===== src/rtl/cla_word_sequencer.sv =====
// cla_word_sequencer: multi-cycle wide adder that walks one 4-bit carry-lookahead slice across the operands, LSB nibble first.
// Optional macro ADDSUB_EN adds a subtract mode (input sub) and a signed-overflow flag (output ovf).
module cla_word_sequencer #(
  parameter int WIDTH = 16
) (
  input  logic                         clk,
  input  logic                         rst_n,
  input  logic                         in_valid,
  output logic                         in_ready,
  input  logic [WIDTH-1:0]             a,
  input  logic [WIDTH-1:0]             b,
  input  logic                         cin,
`ifdef ADDSUB_EN
  input  logic                         sub,
  output logic                         ovf,
`endif
  output logic                         out_valid,
  input  logic                         out_ready,
  output logic [WIDTH-1:0]             sum,
  output logic                         cout,
  output logic                         busy,
  output logic [$clog2(WIDTH/4)-1:0]   nib_idx
);

  localparam int NIBBLES = WIDTH / 4;
  localparam int IDX_W   = $clog2(NIBBLES);
  localparam logic [IDX_W-1:0] LAST_IDX = IDX_W'(NIBBLES - 1);

  typedef enum logic [1:0] {
    IDLE = 2'd0,
    RUN  = 2'd1,
    DONE = 2'd2
  } state_t;

  state_t state, state_next;

  logic [WIDTH-1:0] a_reg, b_reg;
  logic             cin_reg, carry_reg;
  logic [IDX_W+1:0] bit_base;
  logic [3:0]       p, g, s;
  logic             c0, c1, c2, c3, c4;
  logic             last_nib;

  // Nibble 0 takes the latched carry-in; later nibbles take the carry registered from the previous slice.
  always_comb begin
    bit_base = {nib_idx, 2'b00};
    c0       = (nib_idx == '0) ? cin_reg : carry_reg;
    p        = a_reg[bit_base +: 4] ^ b_reg[bit_base +: 4];
    g        = a_reg[bit_base +: 4] & b_reg[bit_base +: 4];
    c1       = g[0] | (p[0] & c0);
    c2       = g[1] | (p[1] & g[0]) | (p[1] & p[0] & c0);
    c3       = g[2] | (p[2] & g[1]) | (p[2] & p[1] & g[0]) | (p[2] & p[1] & p[0] & c0);
    c4       = g[3] | (p[3] & g[2]) | (p[3] & p[2] & g[1]) | (p[3] & p[2] & p[1] & g[0])
             | (p[3] & p[2] & p[1] & p[0] & c0);
    s        = p ^ {c3, c2, c1, c0};
    last_nib = (nib_idx == LAST_IDX);
  end

  always_ff @(posedge clk or negedge rst_n) begin
    if (!rst_n) state <= IDLE;
    else        state <= state_next;
  end

  always_comb begin
    state_next = state;
    in_ready   = 1'b0;
    out_valid  = 1'b0;
    busy       = 1'b1;
    case (state)
      IDLE: begin
        in_ready = 1'b1;
        busy     = 1'b0;
        if (in_valid) state_next = RUN;
      end
      RUN: begin
        if (last_nib) state_next = DONE;
      end
      DONE: begin
        out_valid = 1'b1;
        if (out_ready) state_next = IDLE;
      end
      default: begin
        state_next = IDLE;
        busy       = 1'b0;
      end
    endcase
  end

  // Subtraction is folded in at latch time (invert B, force carry-in) so the slice itself only ever adds.
  always_ff @(posedge clk or negedge rst_n) begin
    if (!rst_n) begin
      a_reg     <= '0;
      b_reg     <= '0;
      cin_reg   <= 1'b0;
      carry_reg <= 1'b0;
      sum       <= '0;
      cout      <= 1'b0;
      nib_idx   <= '0;
`ifdef ADDSUB_EN
      ovf       <= 1'b0;
`endif
    end else if (state == IDLE && in_valid) begin
      a_reg   <= a;
`ifdef ADDSUB_EN
      b_reg   <= sub ? ~b : b;
      cin_reg <= sub | cin;
`else
      b_reg   <= b;
      cin_reg <= cin;
`endif
      nib_idx <= '0;
    end else if (state == RUN) begin
      sum[bit_base +: 4] <= s;
      carry_reg          <= c4;
      if (last_nib) begin
        cout    <= c4;
        nib_idx <= '0;
`ifdef ADDSUB_EN
        ovf     <= c3 ^ c4;
`endif
      end else begin
        nib_idx <= nib_idx + 1'b1;
      end
    end
  end

endmodule

===== config.mk =====
export PLATFORM = ihp-sg13g2
export DESIGN_NAME = cla_word_sequencer
export DESIGN_NICKNAME = d
export VERILOG_FILES = /design/src/rtl/cla_word_sequencer.sv
export SDC_FILE = /design/constraint.sdc
export NUM_CORES = 1
export LEC_CHECK = 0
export ABC_CLOCK_PERIOD_IN_PS = 2600
export CAP_MARGIN = 0
export CORE_MARGIN = 25
export CORE_UTILIZATION = 50
export CTS_CLUSTER_SIZE = 4
export DETAILED_ROUTE_END_ITERATION = 8
export DONT_BUFFER_PORTS = 1
export GPL_TIMING_DRIVEN = 0
export MAX_ROUTING_LAYER = Metal4
export PLACE_DENSITY = 0.7
export SYNTH_ARGS = -nofsm -noshare
export SYNTH_HDL_FRONTEND = slang
export SYNTH_SLANG_ARGS = --single-unit

===== constraint.sdc =====
create_clock -name clk -period 2.6 [get_ports clk]
set_input_delay 0.39 -clock clk [delete_from_list [all_inputs] [get_ports clk]]
set_output_delay 0.39 -clock clk [all_outputs]
set_load 0.02 [all_outputs]

=== After elaboration in Yosys (flattened, before gate mapping) ===
Cells that the tools add are included.

* Output and inout bits: 22
* Word-level logic and storage cells: 70
* Flip-flop bits (word level): 55

* Reductions and logical operators: 8
* Shifts and indexed selects: 4
* Mux-type cells: 12
* Add/subtract/negate cells: 2
* Bitwise gates (word level): 30
* Equal/unequal tests: 6

{| class="wikitable"
|+ Operator list
! kind !! number
|-
| $shiftx 16x5->4 || 2
|-
| $and 1x1->1 || 16
|-
| $bwmux 16 || 1
|-
| $shift 4x6->16 const A || 1
|-
| $shiftx 4x6->16 || 1
|-
| $mux 2 || 6
|-
| $or 1x1->1 || 10
|-
| $xor 4x4->4 || 2
|-
| $ne 2x2->1 const B || 3
|-
| $neg 4->6 || 1
|-
| $pmux 2 s3 || 1
|-
| $reduce_and 3->1 || 2
|-
| $and 4x4->4 || 1
|-
| $eq 2x2->1 const B || 2
|-
| $logic_not 2->1 || 2
|-
| $mux 1 || 4
|-
| $add 2x1->2 const B || 1
|-
| $eq 2x1->1 const B || 1
|-
| $reduce_and 2->1 || 1
|-
| $reduce_bool 2->1 || 1
|-
| $reduce_or 2->1 || 1
|-
| $logic_and 1x1->1 || 1
|-
| $not 1->1 || 1
|}

=== Longest topological paths before layout ===
Gate-level depths: netlist (run 1).

* Word-level depth: 9
* Mapped depth: 8

=== Worst setup path after synthesis (run 1) ===
OpenSTA, ideal clock, no wires.

* Path kind: flip-flop to flip-flop
* Start: register nib_idx[0]
* End: register sum[15]
* Slack: 1.225 ns
* Stages on the path, launching flop included: 8
* Period minus slack after synthesis: 1.375 ns
* Required time: 2.478 ns
* Buffers on the path: 1
* Arrival: 1.252 ns
* Library setup time: 0.122 ns
* Path through: dfrbpq_1 > buf_16 > mux4_1 > and2_1 > o21ai_1 > a221oi_1 > xnor2_1 > mux2_1

* Longest elaborated chain between the ends: 9
* Elaborated cells between the ends (all ways): 26
* Classes of those cells: add/sub: 1; shift: 4; mux: 2; bitwise: 18; reduce/logical: 1

{| class="wikitable"
|+ Ends and longest elaborated chain
! item !! RTL line !! text
|-
| from (decl) || 22 || <nowiki>output logic [$clog2(WIDTH/4)-1:0] nib_idx</nowiki>
|-
| from (signal assigned) || 122 || <nowiki>nib_idx <= nib_idx + 1'b1;</nowiki>
|-
| $shiftx 16x5->4 || 48, 49 ||
|-
| $xor 4x4->4 or $and 4x4->4 (tied branches) || 48, 49 ||
|-
| $and 1x1->1 || 52 || <nowiki>c3 = g[2] | (p[2] & g[1]) | (p[2] & p[1] & g[0]) | (p[2] & p[1] & p[0] & c0);</nowiki>
|-
| $or 1x1->1 or $and 1x1->1 (tied branches) (2 in a row) || 52 ||
|-
| $or 1x1->1 || 52 ||
|-
| $xor 4x4->4 || 55 || <nowiki>s = p ^ {c3, c2, c1, c0};</nowiki>
|-
| $shiftx 4x6->16 || 113 || <nowiki>sum[bit_base +: 4] <= s;</nowiki>
|-
| $bwmux 16 * || 113 ||
|-
| to (signal, indexed assignment) || 113 ||
|-
| to (decl) || 19 || <nowiki>output logic [WIDTH-1:0] sum,</nowiki>
|}

Every way passes the cells marked *; elsewhere a longest branch is shown, timed or not.
A chain may end at the register's enable or synchronous reset.

=== Final worst setup path (run 1) ===
* Start: register nib_idx[1]
* End: register sum[11]

Same word-level chain as after synthesis.

==> results of run 1 <==
[worst reg2reg max path: cells and delay by family, from the launching register on]
kind | cells | stage delay, ps
compound gates | 1 | 220
xor+xnor | 1 | 240
buf+inv | 3 | 370
flops | 1 | 300
mux | 2 | 330
simple gates | 2 | 170
[stage by stage]
stage | cells | worst slack, ps | util [%] | area (um^2)
floorplan | 170 | 1225 | - | 4541
global placement | 170 | 1033 | 52.94 | 4541
detailed placement | 175 | 848.9 | 53.36 | 4578
CTS | 185 | 827.5 | 54.95 | 4714
global route | 185 | 712.3 | 54.95 | 4714
finish | 185 | 843.8 | 54.95 | 4714
[cells in the final DEF (no fill, tap or decap), drive strengths merged]
| master | count |
|---|---|
| dfrbpq | 55 |
| mux2 | 50 |
| buf | 22 |
| nor2 | 8 |
| mux4 | 8 |
| xnor2 | 7 |
| o21ai | 7 |
| inv | 6 |
| nand2 | 6 |
| nand2b | 3 |
| and2 | 3 |
| a22oi | 3 |
| or2 | 1 |
| nand4 | 1 |
| xor2 | 1 |
| a221oi | 1 |
| nor3 | 1 |
| nand3 | 1 |
| nor2b | 1 |
[area by class of cell]
type | instances | area [um^2] | area share [%]
inverters | 5 | 27.22 | 0.5774
repair buffers | 5 | 36.29 | 0.7698
clock inverters | 1 | 5.443 | 0.1155
plain buffers | 8 | 174.2 | 3.695
clock buffers | 9 | 130.6 | 2.771
multi-input cells | 102 | 1646 | 34.91
flip-flops and latches | 55 | 2694 | 57.16
[cells by family (layout without fill, tap and decap cells)]
logic type / after synthesis / in the layout
mux: 58 / 58
flops: 55 / 55
simple gates: 25 / 25
buf+inv: 13 / 28
compound gates: 11 / 11
xor+xnor: 8 / 8
[worst max-delay path by stage]
| stage | startpoint | end | depth (start not counted) |
|---|---|---|---|
| 2_1_floorplan | nib_idx[0] | sum[15] | 7 |
| 3_3_place_gp | nib_idx[1] | sum[15] | 7 |
| 3_5_place_dp | nib_idx[1] | sum[11] | 9 |
| 4_1_cts | nib_idx[1] | sum[11] | 9 |
| 5_1_grt | nib_idx[1] | sum[15] | 9 |
| 6_report | nib_idx[1] | sum[11] | 9 |
[routing by layer]
metal   vias to the layer above  track usage (%)
Metal1                      692                -
Metal2                      615            13.04
Metal3                       20            7.984
Metal4                        0                0
Metal5                        -                -
==> results.yml, run 1 <==
logic_synthesis:
  synth_flop_cell: "dfrbpq_1"
  yosysTopAreaCell: "dfrbpq_1"
  ys_ff_latch: 55
  seq_area_frac_synth_pct: 59.33
  synth_mux_area_share_pct: 26.73
  synth_area_per_cell_um2: 26.71
  synth_comb_area_leader: "multiplexers"
  yosysMostFrequentCell: "dfrbpq_1"
  ys_types: 23
  synth.cell_area_um2: 4541
  ys_warn_count: 1
  synth_compound_area_share_pct: 2.435
  syn_nets: 207
  synth_area_leaders: "dfrbpq_1 59%, mux2_1 20%, mux4_1 6.7%, xnor2_1 2.2%, buf_16 2.0%"
  synth-simple-area-share_pct: 4.515
  synth-xor-area-share_pct: 2.557
  synth_top_area_share_pct: 59.33
  synthTopCellsByCount: "55 x dfrbpq_1, 49 x mux2_1, 8 x mux4_1, 8 x nor2_1"
  netlist_instances: 170
routing:
  metal2Wirelength_um: 4141
  wl_metal3_um: 3442
  wl_per_cell_um: 41.52
  drc: 0
  route.metal4.wl_um: 98
  vias: 1327
  first_pass_iters: 4
  drtAntennaViolNets: 0
  viasPerCell: 7.173
  postRouteWirelength_um: 7681
  highest_layer: "Metal4"
  drt_iter0_drc: 64
timing:
  final.period_utilization_pct: 67.54
  finalMaxSlewViolations: 0
  rsz0062_at_grt: "false"
  fin_skew_ps: 7.171
  min_period_ps: 1756
  report.final.setup_viol: 0
  tns_ps: 0
  relSlewSlack_pct: 85.75
  drv_fanout: 0
  max_freq_ghz: 0.5694
  hold_viol: 0
  tightest_slew_ps: 357.3
  worst_hold_slack_ps: 250.1
global_routing:
  antenna_found_initial: 0
  grt_pass1_vias: 1462
  grt_pass1_wl_um: 11520
  gr-total-overflow: 0
  grt_start_max_net_pins: 56
  grt_usage_pct: 7.096
floorplanning:
  num_tap_cells: 0
  die-height_um: 145.3
  core.rowCount: 24
  coreArea_um2: 8578
  die_w_um: 145.3
  initial_core_util_pct: 52.94
  io_pins: 59
  dieArea_um2: 21110
clocking:
  h-tree-depth: 3
  ctsLongestPathBuffers: 2
  cts.root.buffer_cell: "buf_4"
  numCtsBuffers: 9
  clock_latency_ps: 240
  ctsResizeCount: 0
  clk_pin_slew_ps: 50
  cts_setup_buffers: 0
  cts_tree: "done"
  hold_buffers: 0
  cts.sinks: 55
setup_path:
  critPathBufInv: 3
  endpoint_kind: "register"
  ff2ff_path_depth: 9
  critPathRequiredTime_ps: 2720
  reg2reg_from: "nib_idx[1]"
  crit_fanout: 8
  r2r_slack_ps: 840
  arrival_ps: 1870
  path_delay_family: "buffers and inverters"
  r2r_end: "sum[11]"
  critPathKind: "reg -> reg"
  start_kind: "register"
  slowest_delay_ps: 300
  critPathSlowestCell: "dfrbpq_1"
  crit_path_cell_trace: "buf_16 > buf_8 > buf_1 > mux4_1 > nand2_1 > and2_1 > a221oi_1 > xnor2_1 > mux2_1"
place:
  gp_congestion: 0.7126
  dp_hpwl_um: 6144
  portBuffers: 0
outcome:
  status: "completed"
final_layout:
  num-fill-cells: 435
  n_antenna_cell: 0
  nets: 223
  area_delta_synth_final_pct: 3.795
  layout-drive-gt1-share_pct: 8.649
min_path:
  hp-class: "in -> async"
flow_run:
  drv_cap: 0
Power of run 1 is left out: the tool's default activity adds up to more than one toggle a clock period on the data nets, which glitch-free logic cannot reach.
==> run 2: changes to the inputs <==
ABC_AREA = 1   (was unset)
ABC_CLOCK_PERIOD_IN_PS = 1410   (was 2600)
PLACE_DENSITY = 0.73   (was 0.7)
clock period = 1.41 ns   (was 2.6 ns; I/O delays follow)
==> run 2 against run 1 <==
Effect of this change: global-route usage grew 0.86 points; clock-buffer cell count did not move; worst hold slack worse by 190 ps; largest cell class unchanged; the run now ends with negative setup slack unresolved; non-clock buffer count grew 21.
==> results.yml, run 2 <==
final_layout:
  nets: 303
  final_core_util_pct: 59.14
  n_antenna_cell: 0
  layout-drive-gt1-share_pct: 20.38
  multi_input_area_um2: 1735
  layout_common_cells: "53 x dfrbpq_1, 34 x mux2_1, 28 x nand2_1"
  num-fill-cells: 426
  register_area_um2: 2698
  area_delta_synth_final_pct: 12.00
  final_common_cell: "dfrbpq_1"
clocking:
  cts.sinks: 55
  hold_buffers: 0
  cts.root.buffer_cell: "buf_4"
  ctsLongestPathBuffers: 2
  cts_tree: "done"
  h-tree-depth: 3
  numCtsBuffers: 9
  clk_pin_slew_ps: 50
  clock_latency_ps: 240
place:
  gp_congestion: 0.6119
  portBuffers: 0
  dp_hpwl_um: 6194
logic_synthesis:
  ys_warn_count: 1
  synthTopCellsByCount: "55 x dfrbpq_1, 39 x nand2_1, 35 x mux2_1, 27 x nor2_1, 17 x a21oi_1"
  netlist_instances: 227
  ys_types: 20
  seq_area_frac_synth_pct: 59.79
  ys_ff_latch: 55
  synth_area_leaders: "dfrbpq_1 60%, mux2_1 14%, nand2_1 6.3%, nor2_1 4.3%, a21oi_1 3.4%"
  syn_nets: 264
  yosysMostFrequentCell: "dfrbpq_1"
  synth_area_per_cell_um2: 19.85
  synth.cell_area_um2: 4507
  synth_flop_cell: "dfrbpq_1"
  yosysTopAreaCell: "dfrbpq_1"
  synth_top_area_share_pct: 59.79
timing:
  fin_skew_ps: 10.69
  rsz0062_at_grt: "true"
  worst_slack_ps: -150.9
  relSlewSlack_pct: 86.28
  drv_fanout: 0
  finalMaxSlewViolations: 0
  report.final.setup_viol: 14
  min_period_ps: 1561
  hold_viol: 0
  max_freq_ghz: 0.6407
  final.period_utilization_pct: 110.7
  tightest_slew_ps: 344.0
floorplanning:
  die-height_um: 144.9
  core.rowCount: 24
  initial_core_util_pct: 52.81
  coreArea_um2: 8535
  dieArea_um2: 21010
  die_w_um: 144.9
  io_pins: 59
  num_tap_cells: 0
setup_path:
  endpoint_kind: "register"
  start_kind: "register"
  arrival_ps: 1670
  reg2reg_from: "nib_idx[0]"
  startpoint: "nib_idx[0]"
  critPathRequiredTime_ps: 1520
  critPathKind: "reg -> reg"
  crit_fanout: 4
routing:
  drc: 0
  drt_iter0_drc: 131
  postRouteWirelength_um: 8553
  wl_per_cell_um: 32.28
  first_pass_iters: 4
  drtAntennaViolNets: 0
  vias: 1629
  viasPerCell: 6.147
global_routing:
  antenna_found_initial: 0
  grt_pass1_vias: 1750
  gr-total-overflow: 0
  grt_usage_pct: 7.953
  grt_pass1_wl_um: 12930
  grt_start_max_net_pins: 56
min_path:
  hp-class: "in -> reg"
  min_from: "out_ready"
outcome:
  status: "finished, violations left"
  violations: "negative setup slack"
flow_run:
  drv_cap: 0
-- run 2: changes by cell type in the layout (fill, tap and decap cells not counted), sizes merged, moves of 4 or more --
cell and delta:
buf +21, mux2 -15, mux4 -8, nand2 +36
a21oi +17, inv +8, xnor2 -4, nand3 +11
nor2 +21
-- run 2: final cells by class --
class,count,area share (%)
Sequential cell,55,53.45
Inverter,13,1.618
Clock buffer,9,2.588
Multi-Input combinational cell,153,34.36
Buffer,6,1.941
Timing Repair Buffer,28,5.931
Clock inverter,1,0.1078
-- run 2: what timing repair did --
item                                   in CTS  in global routing
cloned                                      0                  0
setup endpoints to repair                  24                 23
resized for setup                          34                 12
setup buffers                              19                  4
pin swaps                                  10                 12
endpoints found under the hold margin       0                  0
-- run 2: cells by family (layout without fill, tap and decap cells) --
family	count (synthesis)	after routing	synth area share, %
compound gates	27	27	5.632
xor+xnor	6	6	1.932
buf+inv	19	57	3.905
flops	55	55	59.79
mux	35	35	14.09
simple gates	85	85	14.65
-- run 2: critical path, cell delays in order (launching register included) --
cell      delay (ps)
dfrbpq_2         240
buf_8            100
buf_16            70
buf_8             70
buf_2             80
nand3_1          100
nand2_1           70
nor2_2            50
nor2_2            90
a21oi_2           50
o21ai_1          140
xor2_1           230
mux2_1           140
-- run 2: through the flow --
step           cell area, um^2  std cells  worst slack (ps)  setup TNS, ps  hold slack (ps)
2_1_floorplan             4507        227             59.94              0            271.1
3_3_place_gp              4507        227            -182.1          -1687            282.4
3_5_place_dp              4565        235            -467.3          -7352            286.5
4_1_cts                   5008        263            -74.25         -468.0            41.65
5_1_grt                   5048        265            -234.6          -2810            22.13
6_report                  5048        265            -150.9          -1395            55.60
-- run 2: worst paths after layout --
check,end,slack (ps),cells after the start
max,sum[14],-150,12
min,state[1],60,1
max reg2reg,sum[14],-150,12
min reg2reg,b_reg[5],300,2
max in group asynchronous,sum[14],1290,0
min in group asynchronous,a_reg[8],80,0
-- run 2: metal layers --
| layer | share of wire (%) | routed length [um] | vias up | track usage (%) |
|---|---|---|---|---|
| Metal4 | 3.5 | 300 | 0 | 0.5135 |
| Metal5 | 0 | 0 | - | - |
| Metal2 | 51 | 4381 | 725 | 13.56 |
| Metal1 | - | - | 878 | - |
| Metal3 | 45 | 3871 | 26 | 9.361 |
Power of run 2 is left out for the same reason.
